===== config.mk =====
export PLATFORM = ihp-sg13g2
export DESIGN_NAME = axil_led_blink
export DESIGN_NICKNAME = d
export VERILOG_FILES = /design/src/rtl/axil_led_blink_pkg.sv /design/src/rtl/axil_led_blink_core.sv /design/src/rtl/axil_led_blink.sv
export SDC_FILE = /design/constraint.sdc
export NUM_CORES = 1
export LEC_CHECK = 0
export ABC_AREA = 0
export BUFFER_PORTS_ARGS = -buffer_cell sg13g2_buf_2
export CORE_AREA = 25 25 227 180
export DETAILED_ROUTE_END_ITERATION = 16
export DIE_AREA = 0 0 252 205
export PLACE_DENSITY = 0.74
export SLEW_MARGIN = 20
export SYNTH_ARGS = -nofsm -noshare
export SYNTH_HDL_FRONTEND = slang
export SYNTH_SLANG_ARGS = --single-unit

===== constraint.sdc =====
create_clock -name pl_sys_clk -period 3 [get_ports pl_sys_clk]
set_input_delay 0.75 -clock pl_sys_clk [delete_from_list [all_inputs] [get_ports pl_sys_clk]]
set_output_delay 0.75 -clock pl_sys_clk [all_outputs]
set_load 0.02 [all_outputs]

===== src/rtl/axil_led_blink_pkg.sv =====
// Shared constants for the AXI-Lite LED blinker: register map,
// CTRL bit positions and AXI response codes.
package axil_led_blink_pkg;

  // Word index = byte offset >> 2 (0x00, 0x04, ... 0x10)
  typedef enum logic [2:0] {
    REG_CTRL    = 3'd0,
    REG_HALF    = 3'd1,
    REG_MASK    = 3'd2,
    REG_STATUS  = 3'd3,
    REG_TOGGLES = 3'd4
  } reg_idx_e;

  localparam int CTRL_EN  = 0;
  localparam int CTRL_INV = 1;

  typedef enum logic [1:0] {
    RESP_OKAY   = 2'b00,
    RESP_EXOKAY = 2'b01,
    RESP_SLVERR = 2'b10,
    RESP_DECERR = 2'b11
  } axi_resp_e;

  function automatic logic [31:0] apply_strb(
    input logic [31:0] old_v,
    input logic [31:0] new_v,
    input logic [3:0]  strb
  );
    logic [31:0] r;
    r = old_v;
    for (int i = 0; i < 4; i++) begin
      if (strb[i]) r[8*i +: 8] = new_v[8*i +: 8];
    end
    return r;
  endfunction

endpackage


===== src/rtl/axil_led_blink_core.sv =====
// Blink core: half-period counter, phase flop and registered LED drive.
// toggle pulses in the cycle whose closing edge flips the phase.
module led_blink_core #(
  parameter int N_LEDS = 4
) (
  input  logic              clk,
  input  logic              rst_n,
  input  logic              enable,
  input  logic              invert,
  input  logic [31:0]       half_period,
  input  logic [N_LEDS-1:0] mask,
  output logic [N_LEDS-1:0] led,
  output logic              phase,
  output logic              toggle
);

  logic [31:0] cnt_q;
  logic [31:0] limit;

  // A half-period of 0 is treated as 1
  assign limit  = (half_period == '0) ? '0 : half_period - 32'd1;
  assign toggle = enable && (cnt_q >= limit);

  always_ff @(posedge clk or negedge rst_n) begin
    if (!rst_n) begin
      cnt_q <= '0;
      phase <= 1'b0;
      led   <= '0;
    end else begin
      if (!enable) begin
        cnt_q <= '0;
        phase <= 1'b0;
      end else if (toggle) begin
        cnt_q <= '0;
        phase <= ~phase;
      end else begin
        cnt_q <= cnt_q + 32'd1;
      end
      led <= (phase ^ invert) ? mask : '0;
    end
  end

endmodule


===== src/rtl/axil_led_blink.sv =====
// AXI-Lite register block driving a programmable LED blink pattern.
// Optional TOGGLES counter at 0x10 enabled by AXIL_LED_BLINK_TOGGLES_EN.
module axil_led_blink
  import axil_led_blink_pkg::*;
#(
  parameter int          N_LEDS          = 4,
  parameter int          ADDR_W          = 40,
  parameter int unsigned DEF_HALF_PERIOD = 50000000,
  parameter bit          DEF_ENABLE      = 1'b1
) (
  input  logic              pl_sys_clk,
  input  logic              axil_arst_n,
  input  logic [ADDR_W-1:0] s_axil_awaddr,
  input  logic [2:0]        s_axil_awprot,
  input  logic              s_axil_awvalid,
  output logic              s_axil_awready,
  input  logic [31:0]       s_axil_wdata,
  input  logic [3:0]        s_axil_wstrb,
  input  logic              s_axil_wvalid,
  output logic              s_axil_wready,
  output logic [1:0]        s_axil_bresp,
  output logic              s_axil_bvalid,
  input  logic              s_axil_bready,
  input  logic [ADDR_W-1:0] s_axil_araddr,
  input  logic [2:0]        s_axil_arprot,
  input  logic              s_axil_arvalid,
  output logic              s_axil_arready,
  output logic [31:0]       s_axil_rdata,
  output logic [1:0]        s_axil_rresp,
  output logic              s_axil_rvalid,
  input  logic              s_axil_rready,
  output logic [N_LEDS-1:0] led
);

  logic              rdy_q;
  logic              aw_held;
  logic              w_held;
  logic [2:0]        aw_idx;
  logic [31:0]       wdata_q;
  logic [3:0]        wstrb_q;
  logic [1:0]        ctrl_q;
  logic [31:0]       half_q;
  logic [N_LEDS-1:0] mask_q;
  logic [31:0]       mask_ext;
  logic [31:0]       mask_new;
  logic [31:0]       rd_mux;
  logic [31:0]       toggles;
  logic              phase;
  logic              toggle;
  logic              aw_fire;
  logic              w_fire;
  logic              ar_fire;
  logic              commit;

  assign s_axil_awready = rdy_q && !aw_held && !s_axil_bvalid;
  assign s_axil_wready  = rdy_q && !w_held && !s_axil_bvalid;
  assign s_axil_arready = rdy_q && !s_axil_rvalid;
  assign s_axil_bresp   = RESP_OKAY;
  assign s_axil_rresp   = RESP_OKAY;

  assign aw_fire = s_axil_awvalid && s_axil_awready;
  assign w_fire  = s_axil_wvalid && s_axil_wready;
  assign ar_fire = s_axil_arvalid && s_axil_arready;
  assign commit  = aw_held && w_held && !s_axil_bvalid;

  always_comb begin
    mask_ext             = '0;
    mask_ext[N_LEDS-1:0] = mask_q;
  end

  assign mask_new = apply_strb(mask_ext, wdata_q, wstrb_q);

  always_ff @(posedge pl_sys_clk or negedge axil_arst_n) begin
    if (!axil_arst_n) begin
      rdy_q         <= 1'b0;
      aw_held       <= 1'b0;
      w_held        <= 1'b0;
      aw_idx        <= '0;
      wdata_q       <= '0;
      wstrb_q       <= '0;
      s_axil_bvalid <= 1'b0;
    end else begin
      rdy_q <= 1'b1;
      if (aw_fire) begin
        aw_held <= 1'b1;
        aw_idx  <= s_axil_awaddr[4:2];
      end
      if (w_fire) begin
        w_held  <= 1'b1;
        wdata_q <= s_axil_wdata;
        wstrb_q <= s_axil_wstrb;
      end
      if (commit) begin
        aw_held       <= 1'b0;
        w_held        <= 1'b0;
        s_axil_bvalid <= 1'b1;
      end else if (s_axil_bvalid && s_axil_bready) begin
        s_axil_bvalid <= 1'b0;
      end
    end
  end

  always_ff @(posedge pl_sys_clk or negedge axil_arst_n) begin
    if (!axil_arst_n) begin
      ctrl_q <= {1'b0, DEF_ENABLE};
      half_q <= 32'(DEF_HALF_PERIOD);
      mask_q <= '1;
    end else if (commit) begin
      case (aw_idx)
        REG_CTRL: if (wstrb_q[0]) ctrl_q <= wdata_q[1:0];
        REG_HALF: half_q <= apply_strb(half_q, wdata_q, wstrb_q);
        REG_MASK: mask_q <= mask_new[N_LEDS-1:0];
        default:  ;
      endcase
    end
  end

  always_comb begin
    rd_mux = '0;
    case (s_axil_araddr[4:2])
      REG_CTRL:    rd_mux[1:0] = ctrl_q;
      REG_HALF:    rd_mux      = half_q;
      REG_MASK:    rd_mux      = mask_ext;
      REG_STATUS:  rd_mux[0]   = phase;
      REG_TOGGLES: rd_mux      = toggles;
      default:     ;
    endcase
  end

  always_ff @(posedge pl_sys_clk or negedge axil_arst_n) begin
    if (!axil_arst_n) begin
      s_axil_rvalid <= 1'b0;
      s_axil_rdata  <= '0;
    end else if (ar_fire) begin
      s_axil_rvalid <= 1'b1;
      s_axil_rdata  <= rd_mux;
    end else if (s_axil_rvalid && s_axil_rready) begin
      s_axil_rvalid <= 1'b0;
    end
  end

`ifdef AXIL_LED_BLINK_TOGGLES_EN
  logic [31:0] tog_q;

  // Clear wins over a coincident toggle
  always_ff @(posedge pl_sys_clk or negedge axil_arst_n) begin
    if (!axil_arst_n) begin
      tog_q <= '0;
    end else if (commit && aw_idx == REG_TOGGLES) begin
      tog_q <= '0;
    end else if (toggle) begin
      tog_q <= tog_q + 32'd1;
    end
  end

  assign toggles = tog_q;
`else
  logic unused_toggle;
  assign unused_toggle = toggle;
  assign toggles       = '0;
`endif

  led_blink_core #(
    .N_LEDS(N_LEDS)
  ) u_core (
    .clk        (pl_sys_clk),
    .rst_n      (axil_arst_n),
    .enable     (ctrl_q[CTRL_EN]),
    .invert     (ctrl_q[CTRL_INV]),
    .half_period(half_q),
    .mask       (mask_q),
    .led        (led),
    .phase      (phase),
    .toggle     (toggle)
  );

  logic unused_in;
  assign unused_in = ^{s_axil_awprot, s_axil_arprot,
                       s_axil_awaddr[ADDR_W-1:5], s_axil_awaddr[1:0],
                       s_axil_araddr[ADDR_W-1:5], s_axil_araddr[1:0],
                       mask_new};

endmodule

Word level (Yosys, flattened, before mapping)
Index checks and enable logic that the tools add are counted.
Widths: inputs -> output; s select.

word-level totals
  input bits = 129
  output and inout bits = 45
  logic and storage cells = 76
  register bits after elaboration = 151

cells by class
  add/sub/neg operators = 2
  reductions and logical operators = 30
  mux-type cells = 17
  magnitude comparators = 1
  bitwise gates (word level) = 2
  equality and inequality tests = 6

operator list
  cell                   count
  $mux 32                3
  $pmux 30 s2            1
  $add 32x1->32 const B  1
  $ge 32x32->1           1
  $logic_not 32->1       1
  $sub 32x1->32 const B  1
  $reduce_and 3->1       6
  $logic_and 1x1->1      13
  $mux 1                 10
  $eq 3x2->1 const B     3
  $reduce_bool 2->1      4
  $eq 3x1->1 const B     2
  $logic_not 3->1        2
  $logic_not 1->1        4
  $mux 4                 1
  $pmux 1 s4             1
  $pmux 1 s3             1
  $ne 2x1->1 const B     1
  $not 1->1              1
  $xor 1x1->1            1

Depth between registers and ports, before layout
Gate-level depths: netlist of run 1.

  depth after elaboration = 6
  mapped depth = 16
  mapped depth without buffers = 10

Modules after synthesis
From an unflattened synthesis of run 1, not the netlist that was laid out.

unflattened totals
  cells, all modules = 873
  area, all modules = 14946.6 um^2

by module, submodules not included
  module          area each (um^2)  instances  cells an instance  seq. area each (um^2)
  axil_led_blink  8571.2            1          372                5584.7
  led_blink_core  6375.4            1          501                1812.6

Worst setup path before layout of run 1
OpenSTA, ideal clock, no wires.

  kind = reg-to-reg
  from = reg half_q[3]
  to = reg u_core.cnt_q[22]
  slack = 0.820 ns
  setup time = 0.123 ns
  clock period less this slack = 2.180 ns
  data arrival time = 2.057 ns
  buffers on the path = 5
  data required time = 2.877 ns
  stages on the path, launching flop included = 16
  path through = dfrbpq_1 -> buf_16 -> nor4_2 -> nand4_1 -> buf_4 -> nor4_2 -> buf_8 -> nor2_2 -> a221oi_1 -> nand4_1 -> nand3b_1 -> nor4_2 -> a221oi_1 -> buf_8 -> buf_16 -> a21oi_2

on the way
  word-level cells in the longest chain between the ends = 6
  elaborated cells on any way between the ends = 7
  those cells by class = add/sub (1); order compare (1); mux (3); reduce/logical (2)

RTL lines
  what                                                      line                       RTL
  start, declared                                           axil_led_blink.sv:42       logic [31:0] half_q;
  start signal, assigned                                    axil_led_blink.sv:106      half_q <= 32'(DEF_HALF_PERIOD);
  start signal, assigned                                    axil_led_blink.sv:111      REG_HALF: half_q <= apply_strb(half_q, wdata_q, wstrb_q);
  $sub 32x1->32 / $logic_not 32->1 (equally long branches)  axil_led_blink_core.sv:21  assign limit = (half_period == '0) ? '0 : half_period - 32'd1;
  $mux 32 *                                                 axil_led_blink_core.sv:21
  $ge 32x32->1 *                                            axil_led_blink_core.sv:22  assign toggle = enable && (cnt_q >= limit);
  $logic_and 1x1->1 *                                       axil_led_blink_core.sv:22
  $mux 32 *                                                 axil_led_blink_core.sv:33  end else if (toggle) begin
  $mux 32 *                                                 axil_led_blink_core.sv:30  if (!enable) begin
  end signal, assigned                                      axil_led_blink_core.sv:37  cnt_q <= cnt_q + 32'd1;
  end, declared                                             axil_led_blink_core.sv:17  logic [31:0] cnt_q;

Every way passes the cells marked *; elsewhere a longest branch is shown, timed or not.
A chain may end at the register's enable or synchronous reset.

Worst setup path in the final report of run 1
  from = reg half_q[3]
  to = reg u_core.phase

on the way
  word-level cells in the longest chain between the ends = 5
  elaborated cells on any way between the ends = 6
  those cells by class = add/sub (1); order compare (1); eq/ne (1); mux (1); reduce/logical (2)

RTL lines
  what                                                      line                       RTL
  $sub 32x1->32 / $logic_not 32->1 (equally long branches)  axil_led_blink_core.sv:21
  $mux 32 *                                                 axil_led_blink_core.sv:21
  $ge 32x32->1 *                                            axil_led_blink_core.sv:22
  $logic_and 1x1->1 *                                       axil_led_blink_core.sv:22
  $ne 2x1->1 (no line) *                                    -
  end signal, assigned                                      axil_led_blink_core.sv:35  phase <= ~phase;
  end, declared                                             axil_led_blink_core.sv:13  output logic phase,

Marks and branches as above.

==> results by group, run 1 <==
GRT
  • Gr usage total: 0.0725
  • Remaining global-route overflow: 0
  • Antenna violations before repair: 0
  • Metal3 GRT Util: 0.121
  • Metal4 usage: 0.00134
  • Busiest grt layer: Metal2
  • Largest net degree at the start of global routing: 17
  • Number of global-route vias before repair: 6,850
  • Wire length of the first global-routing pass: 44,700 um
  • Grt Metal2 use: 0.173

Placement
  • Dpl ws: 0.341 ns
  • Port Buffers: 89
  • Placed wire-length estimate: 21,900 um
  • Routability cong.: 0.472
  • Placed standard-cell area: 0.0154 mm^2

Timing
  • Relative slew slack: 0.838
  • Final hold vios: 0
  • Setup Viol. Count Final: 0
  • Slew Viols, Final: 0
  • Fmax: 0.372 GHz
  • Max-fanout violation count: 1
  • Setup Skew: 0.0208 ns
  • RSZ-0062 raised after global routing: no
  • Least-Margin Pin Slew: 0.407 ns
  • Final setup margin: 0.312 ns
  • Tcrit/Tclk final: 0.896
  • Post-route setup TNS: 0 ns
  • Tmin final: 2.69 ns

CTS
  • # Post-CTS Setup Buffers: 0
  • Clk slew on worst S/H paths: 0.03 ns
  • H-Tree Depth: 5
  • Clock latency on the worst-skew pair: 0.38 ns
  • Cts hold-fix bufs: 0
  • Num CTS Buffers: 49
  • Clock Path Buffers: 3
  • Root buffer cell: buf_8
  • CTS tree: built
  • CTS resizes: 0
  • Clock sink total: 151

Synthesis
  • Mapped cell area: 0.0151 mm^2
  • Avg Inst Size Synth: 16.9 um^2
  • Share of the synthesized area in the top cell type: 0.490
  • Post-synthesis cell type count: 40
  • Mapped Cells: 894
  • Synth warnings: 1
  • Primary FF master, synth: dfrbpq_1
  • Area contributors post-synth: dfrbpq_1 49%, mux2_1 6.5%, o21ai_1 4.4%, buf_1 3.2%, nand2_1 3.0%
  • Post-synth top cells: 151 x dfrbpq_1, 73 x o21ai_1, 66 x buf_1, 65 x inv_1, 63 x nand2_1
  • Cell accounting for the most synthesized area: dfrbpq_1
  • Most common cell in the netlist: dfrbpq_1
  • Register area share after synthesis: 0.490
  • #FFs+latches synth: 151

Worst setup path
  • CP max FO: 8
  • CP Data Required Time: 3.24 ns
  • CP Launch Type: flip-flop
  • Worst Setup End Kind: flip-flop
  • Path type of the worst setup path: reg -> reg
  • Worst path arrival time: 2.93 ns

Cells and area
  • Share of cells above drive strength 1: 0.181
  • Number of fill cells: 1,631
  • Syn-to-layout area delta: 12.5%
  • # diodes: 0
  • Final instance area: 0.0170 mm^2
  • Total Nets Final: 1,146

Run status
  • Outcome: finished with violations
  • Failing checks: fanout limit

Power
  • Power Density: 442 mW/mm^2
  • Max VDD drop: 5.58 mV
  • Static Leak: 949 nW
  • Total power draw: 0.00751 W

Detailed routing
  • Pre-Repair DR Iteration Count: 4
  • Total Wirelength: 28,600 um
  • DR vias: 6,531
  • Post-DR vias/cell: 6.38
  • Drt drc: 0
  • DR WL/cell: 27.9 um
  • DR iter-0 viols: 306
  • Routed Antenna Nets: 0

Floorplanning
  • Initial Util: 0.497
  • Row Count: 40
  • IO Pins: 174
  • Die X: 252 um
  • Tap cells: 0
  • Die area: 0.0517 mm^2
  • Die height: 205 um
  • Core box area: 0.0304 mm^2

Hold path
  • Hold Path Class: reg -> reg

Flow run
  • Max-Cap Viols: 0
==> flip-flops by register name (all words and copies together), names as in the netlist, 2 cells and up <==
name          flops
ctrl_q            2
u_core.led        4
half_q           32
aw_idx            3
wstrb_q           4
u_core.cnt_q     32
wdata_q          32
s_axil_rdata     32
mask_q            4
==> stage by stage <==
step | hold WS, ns | utilization | cells
after floorplan | 0.245 | - | 897
after global placement | 0.258 | 0.508 | 966
after detailed placement | 0.256 | 0.508 | 966
after CTS | 0.264 | 0.559 | 1024
after global routing | 0.262 | 0.559 | 1024
final | 0.266 | 0.559 | 1024
==> metal layers <==
metal	share of wire	vias to the layer above	wire length, um
Metal5	0.00095	-	27
Metal4	0.026	2	731
Metal3	0.45	130	12900
Metal2	0.52	2992	14900
Metal1	-	3407	-
==> layout by cell type (no fill, tap or decap), types with 4 or more instances in the layout <==
master / netlist / final
nor2_1: 57 / 57
tielo: 1 / 4
buf_1: 66 / 69
nand3b_1: 10 / 10
and4_1: 6 / 6
a221oi_1: 10 / 10
or3_1: 7 / 7
nand2b_1: 15 / 15
nand3_1: 22 / 22
nand2_1: 63 / 63
o21ai_1: 73 / 73
inv_1: 65 / 74
and3_1: 11 / 11
dfrbpq_1: 151 / 151
nor4_2: 6 / 6
a22oi_1: 35 / 35
or4_1: 4 / 4
and2_1: 19 / 19
or2_1: 8 / 8
nor2b_1: 13 / 13
nor2_2: 30 / 30
xnor2_1: 28 / 28
mux2_1: 54 / 54
nand4_1: 19 / 19
nor4_1: 15 / 15
buf_16: 4 / 16
buf_2: 4 / 91
xor2_1: 8 / 8
buf_8: 8 / 34
nor3_1: 13 / 13
a21oi_1: 46 / 46
==> logic make-up (layout without fill, tap and decap cells) <==
kind of cell,after synthesis,after routing,share of synthesized area
compound gates,168,168,0.110
xor+xnor,36,36,0.0346
buf+inv,160,287,0.0941
flops,151,151,0.490
mux,56,56,0.0687
other cells,2,5,0.000961
simple gates,321,321,0.202
==> power breakdown <==
part	switching, W	internal [W]
clock network	0.000702	0.00159
logic	0.000722	0.000618
registers	0.000345	0.00353
==> worst max-delay path, stage by stage (launching register included) <==
cell and delay [ns]:
dfrbpq_1 0.24, nor4_2 0.26, nand4_1 0.16, buf_4 0.13
buf_1 0.14, nor4_1 0.21, xnor2_1 0.12, a221oi_1 0.18
nand3b_1 0.14, nor3_1 0.14, nand4_1 0.19, a221oi_1 0.27
buf_4 0.21, mux2_1 0.17
==> path summary, 6_finish.rpt <==
check	start	endpoint	slack, ns	cells after the start
hold / removal	mask_q[1]	u_core.led[1]	0.27	1
hold reg to reg	mask_q[1]	u_core.led[1]	0.27	1
min in group asynchronous	axil_arst_n	wdata_q[23]	0.63	1
max in group asynchronous	axil_arst_n	u_core.led[3]	1.59	4
setup / recovery	half_q[3]	u_core.phase	0.31	13
setup reg to reg	half_q[3]	u_core.phase	0.31	13
==> area by class of cell <==
cell class / instances / area [um^2] / share of cell area
clock buffer: 49 / 1500 / 0.0885
clock inverter: 9 / 49.0 / 0.00288
inverter: 66 / 361 / 0.0212
multi-input combinational: 581 / 6270 / 0.369
sequential: 151 / 7400 / 0.435
tie: 5 / 36.3 / 0.00213
timing repair buffer: 163 / 1380 / 0.0811
No activity file was read; power rests on OpenSTA's default activity.
==> run 2, diff against run 1 <==
- CTS_CLUSTER_DIAMETER: not set -> 120
- clock period: 3 -> 2.8 ns (I/O delays scaled with it)
==> results by group, run 2 (same netlist as run 1, synthesis figures left out) <==
Power
  • Net switching power: 0.00191 W (+8.1%)
  • Flop pwr share: 0.512 (-0.004)
  • Comb pwr share: 0.185 (+0.006)
  • Power Density: 472 mW/mm^2 (+6.9%)
  • Clock power share: 0.303 (-0.002)
  • Int Power: 0.00616 W (+7.5%)
  • Switching fraction of total power: 0.237 (+0.00100)
  • Max VDD drop: 9.54 mV (+71%)
  • Static Leak: 943 nW (-0.59%)

Flow run
  • Max-Cap Viols: 0 (unchanged)

GRT
  • Number of global-route vias before repair: 6,845 (-0.073%)
  • Wire length of the first global-routing pass: 45,700 um (+2.1%)
  • Antenna violations before repair: 0 (unchanged)
  • Remaining global-route overflow: 0 (unchanged)
  • Gr usage total: 0.0745 (+0.00195)
  • Largest net degree at the start of global routing: 17 (unchanged)

Placement
  • Placed wire-length estimate: 21,900 um (+0.23%)
  • Routability cong.: 0.473 (+0.34%)
  • Dpl ws: 0.246 ns (-0.0946 ns)
  • Port Buffers: 89 (unchanged)

Floorplanning
  • Initial Util: 0.497 (unchanged)
  • IO Pins: 174 (unchanged)
  • Row Count: 40 (unchanged)
  • Die X: 252 um (unchanged)
  • Die height: 205 um (unchanged)
  • Core box area: 0.0304 mm^2 (unchanged)
  • Die area: 0.0517 mm^2 (unchanged)
  • Tap cells: 0 (unchanged)

CTS
  • CTS tree: built
  • Clock latency on the worst-skew pair: 0.38 ns (about the same)
  • CTS resizes: 0 (unchanged)
  • # Post-CTS Setup Buffers: 0 (unchanged)
  • Clock Path Buffers: 3 (unchanged)
  • Root buffer cell: buf_8
  • Clock sink total: 151 (unchanged)
  • Clk slew on worst S/H paths: 0.02 ns (about the same)
  • Num CTS Buffers: 49 (unchanged)
  • H-Tree Depth: 5 (unchanged)
  • Cts hold-fix bufs: 0 (unchanged)

Timing
  • Final setup margin: 0.242 ns (-0.0700 ns)
  • Least-Margin Pin Slew: 0.495 ns (+0.0882 ns)
  • Final hold vios: 0 (unchanged)
  • Fmax: 0.391 GHz (+5.1%)
  • Relative slew slack: 0.803 (-0.0352)
  • Setup Skew: 0.0210 ns (+0.000227 ns)
  • Tmin final: 2.56 ns (-0.130 ns)
  • RSZ-0062 raised after global routing: no
  • Setup Viol. Count Final: 0 (unchanged)
  • Tcrit/Tclk final: 0.914 (+0.0176)
  • Post-route setup TNS: 0 ns (unchanged)
  • Slew Viols, Final: 0 (unchanged)
  • Max-fanout violation count: 1 (unchanged)

Detailed routing
  • Drt drc: 0 (unchanged)
  • DR iter-0 viols: 367 (+20%)
  • Total Wirelength: 29,000 um (+1.5%)
  • DR vias: 6,599 (+1.0%)
  • Routed Antenna Nets: 0 (unchanged)
  • Pre-Repair DR Iteration Count: 4 (unchanged)
  • DR WL/cell: 28.0 um (+0.22%)
  • Post-DR vias/cell: 6.36 (-0.23%)

Worst setup path
  • CP max FO: 8 (unchanged)
  • Crit path max-delay cell type: nor4_2
  • Worst Setup End Kind: flip-flop
  • Path type of the worst setup path: reg -> reg
  • Worst path arrival time: 2.82 ns (-0.11 ns)
  • Slowest cell delay on critical path: 0.24 ns (-0.03 ns)
  • CP Launch Type: flip-flop
  • Top Family by Delay on Critical Path: simple AND/OR/NAND/NOR gates
  • CP Data Required Time: 3.06 ns (-0.18 ns)
  • Worst path cell trace: nor4_2 -> nand4_1 -> buf_1 -> buf_2 -> nor4_1 -> xnor2_1 -> a221oi_1 -> nand3b_1 -> nor3_1 -> nand4_1 -> a221oi_1 -> buf_4 -> mux2_1
  • Buffer and inverter count on the worst path: 3 (unchanged)

Run status
  • Failing checks: fanout limit
  • Outcome: finished with violations

Hold path
  • Hold Path Class: reg -> reg

Cells and area
  • Share of cells above drive strength 1: 0.182 (+0.00159)
  • Total Nets Final: 1,159 (+1.1%)
  • Most frequent cells in the layout: 151 x dfrbpq_1, 92 x buf_2, 78 x buf_1
  • Reg area: 0.00740 mm^2 (unchanged)
  • # diodes: 0 (unchanged)
  • Syn-to-layout area delta: 13.3%
  • Most common cell after layout, fill and taps aside: dfrbpq_1
  • Area of the multi-input gates: 0.00627 mm^2 (unchanged)
  • Number of fill cells: 1,613 (-1.1%)
## run 2: changes by cell type in the layout (fill, tap and decap cells not counted), sizes merged
cell	change
buf	+13
## run 2: cell type report
type | instances | share of cell area
Clock inverter | 9 | 0.00286
Sequential cell | 151 | 0.432
Timing Repair Buffer | 176 | 0.0874
Clock buffer | 49 | 0.0879
Multi-Input combinational cell | 581 | 0.366
Tie cell | 5 | 0.00212
Inverter | 66 | 0.0211
## run 2: worst paths after layout
path | slack, ns | end | start | depth (start not counted)
max | 0.24 | u_core.phase | half_q[5] | 13
min | 0.26 | u_core.led[1] | mask_q[1] | 1
max reg2reg | 0.24 | u_core.phase | half_q[5] | 13
min reg2reg | 0.26 | u_core.led[1] | mask_q[1] | 1
max in group asynchronous | 1.49 | wdata_q[11] | axil_arst_n | 4
min in group asynchronous | 0.74 | wstrb_q[3] | axil_arst_n | 2
## run 2: metal layers
metal	up-vias	global-route usage	wire, um	part of all wire
Metal5	-	0	0	0
Metal3	139	0.120	12700	0.44
Metal1	3432	-	-	-
Metal2	3028	0.185	15500	0.53
Metal4	0	0	783	0.027
## run 2: through the flow
| step | utilization | hold WS [ns] | area (um^2) | power, W | instances |
|---|---|---|---|---|---|
| after floorplan | - | 0.245 | 15100 | 0.00527 | 897 |
| after global placement | 0.512 | 0.260 | 15600 | 0.00557 | 979 |
| after detailed placement | 0.512 | 0.254 | 15600 | 0.00562 | 979 |
| after CTS | 0.563 | 0.262 | 17100 | 0.00810 | 1037 |
| after global routing | 0.563 | 0.277 | 17100 | 0.00844 | 1037 |
| final | 0.563 | 0.263 | 17100 | 0.00808 | 1037 |
## run 2: power by group through the flow
stage | combinational (W) | sequential [W] | clock [W]
2_1_floorplan | 0.00127 | 0.00400 | 0
3_3_place_gp | 0.00143 | 0.00414 | 0
3_5_place_dp | 0.00147 | 0.00415 | 0
4_1_cts | 0.00149 | 0.00414 | 0.00247
5_1_grt | 0.00166 | 0.00420 | 0.00258
6_report | 0.00149 | 0.00413 | 0.00245
==> run 3, diff against run 2 <==
- CORE_AREA: 25 25 227 180 -> 25 25 216 172
- DIE_AREA: 0 0 252 205 -> 0 0 241 197
- PLACE_DENSITY: 0.74 -> 0.81
==> results by group, run 3 (same netlist as run 1, synthesis figures left out) <==
Placement
  • Placed cell count: 971 (-0.82%)
  • Dpl ws: 0.219 ns (-0.0271 ns)
  • Routability cong.: 0.486 (+2.7%)
  • Port Buffers: 89 (unchanged)
  • Placed wire-length estimate: 21,900 um (-0.32%)

Detailed routing
  • Post-DR vias/cell: 6.48 (+1.9%)
  • Total Wirelength: 28,800 um (-0.55%)
  • DR iter-0 viols: 470 (+28%)
  • DR WL/cell: 28.0 um (+0.23%)
  • Drt drc: 0 (unchanged)
  • DR vias: 6,672 (+1.1%)
  • Pre-Repair DR Iteration Count: 4 (unchanged)
  • Routed Antenna Nets: 0 (unchanged)

Cells and area
  • Most common cell after layout, fill and taps aside: dfrbpq_1
  • Syn-to-layout area delta: 12.9%
  • Non-filler instance count after layout: 1,029 (-0.77%)
  • # diodes: 0 (unchanged)
  • Most frequent cells in the layout: 151 x dfrbpq_1, 94 x buf_2, 74 x inv_1
  • Total Nets Final: 1,151 (-0.69%)
  • Share of cells above drive strength 1: 0.184 (+0.00142)

Power
  • Int Power: 0.00615 W (-0.25%)
  • Flop pwr share: 0.515 (+0.003)
  • Static Leak: 768 nW (-19%)
  • Switching fraction of total power: 0.236 (-0.000413)
  • Max VDD drop: 7.85 mV (-18%)
  • Clock power share: 0.303 (about the same)
  • Power Density: 472 mW/mm^2 (about the same)
  • Net switching power: 0.00190 W (-0.48%)
  • Comb pwr share: 0.182 (-0.003)

GRT
  • Gr usage total: 0.0809 (+0.00639)
  • Largest net degree at the start of global routing: 17 (unchanged)
  • Remaining global-route overflow: 0 (unchanged)
  • Antenna violations before repair: 0 (unchanged)
  • Wire length of the first global-routing pass: 45,200 um (-0.99%)
  • Number of global-route vias before repair: 6,660 (-2.7%)

Timing
  • Slew Viols, Final: 0 (unchanged)
  • Final setup margin: 0.267 ns (+0.0251 ns)
  • Post-route setup TNS: 0 ns (unchanged)
  • Setup Skew: 0.00702 ns (-0.0140 ns)
  • Least-Margin Pin Slew: 0.421 ns (-0.0734 ns)
  • RSZ-0062 raised after global routing: no
  • Tcrit/Tclk final: 0.905 (-0.00897)
  • Tmin final: 2.53 ns (-0.0251 ns)
  • Relative slew slack: 0.832 (+0.0293)
  • Max-fanout violation count: 1 (unchanged)
  • Setup Viol. Count Final: 0 (unchanged)
  • Final hold vios: 0 (unchanged)
  • Fmax: 0.395 GHz (+0.99%)

Run status
  • Failing checks: fanout limit
  • Outcome: finished with violations

Floorplanning
  • Row Count: 38 (-5.0%)
  • Core box area: 0.0274 mm^2 (-10%)
  • Die area: 0.0475 mm^2 (-8.1%)
  • Die height: 197 um (-3.9%)
  • Initial Util: 0.552 (+0.0551)
  • Tap cells: 0 (unchanged)
  • Die X: 241 um (-4.4%)
  • IO Pins: 174 (unchanged)

CTS
  • H-Tree Depth: 5 (unchanged)
  • Clock latency on the worst-skew pair: 0.37 ns (about the same)
  • Cts hold-fix bufs: 0 (unchanged)
  • CTS resizes: 0 (unchanged)
  • Clock Path Buffers: 3 (unchanged)
  • Clk slew on worst S/H paths: 0.03 ns (about the same)
  • Num CTS Buffers: 49 (unchanged)
  • Clock sink total: 151 (unchanged)
  • # Post-CTS Setup Buffers: 0 (unchanged)
  • CTS tree: built
  • Root buffer cell: buf_8

Hold path
  • Hold Path Class: reg -> reg

Flow run
  • Max-Cap Viols: 0 (unchanged)

Worst setup path
  • R2R Setup Slk: 0.27 ns (+0.03 ns)
  • CP Launch Type: flip-flop
  • Worst Setup End Kind: flip-flop
  • CP max FO: 8 (unchanged)
  • Worst path arrival time: 2.78 ns (-0.04 ns)
  • Path type of the worst setup path: reg -> reg
  • CP Data Required Time: 3.05 ns (about the same)
-- run 3: worst paths after layout --
path / from / to / cells after the start
max in group asynchronous: axil_arst_n / s_axil_rdata[3] / 4
min reg2reg: wdata_q[17] / half_q[17] / 1
max: half_q[4] / u_core.cnt_q[28] / 14
min: wdata_q[17] / half_q[17] / 1
min in group asynchronous: axil_arst_n / s_axil_rdata[21] / 1
max reg2reg: half_q[4] / u_core.cnt_q[28] / 14
-- run 3: routing by layer --
layer,track usage,vias up,wire [um]
Metal3,0.125,175,12400
Metal2,0.206,3079,15600
Metal1,-,3418,-
Metal4,0.000457,0,786
Metal5,0,-,0
-- run 3: critical path: stages, from the launching register on --
cell      delay [ns]
dfrbpq_1        0.23
nor4_2          0.26
nand4_1         0.16
buf_2           0.16
buf_1           0.14
nor3_1          0.23
nor2_1          0.09
o21ai_1         0.13
nand3b_1        0.15
nor3_1          0.13
nand4_1         0.16
a221oi_1        0.19
buf_1           0.16
buf_2           0.17
nor2_2          0.06
-- run 3: final cells by class --
type                    instances  area, um^2
tie cells                       5        36.3
fillers                      1335       10300
flip-flops and latches        151        7400
repair buffers                168        1440
clock buffers                  49        1500
multi-input cells             581        6270
inverters                      66         361
clock inverters                 9        49.0
-- run 3: power groups by stage --
stage / Clock [W] / Combinational [W] / Sequential (W)
global route: 0.00256 / 0.00162 / 0.00421
floorplan: 0 / 0.00127 / 0.00400
detailed placement: 0 / 0.00144 / 0.00416
finish: 0.00244 / 0.00146 / 0.00415
global placement: 0 / 0.00139 / 0.00414
CTS: 0.00246 / 0.00146 / 0.00415
-- run 3: metrics by stage --
stage	hold slack [ns]	utilization	power (W)	instance area, um^2
after floorplan	0.245	-	0.00527	15100
after global placement	0.255	0.566	0.00553	15500
after detailed placement	0.258	0.566	0.00560	15500
after CTS	0.270	0.623	0.00806	17100
after global routing	0.283	0.623	0.00839	17100
final	0.269	0.623	0.00805	17100
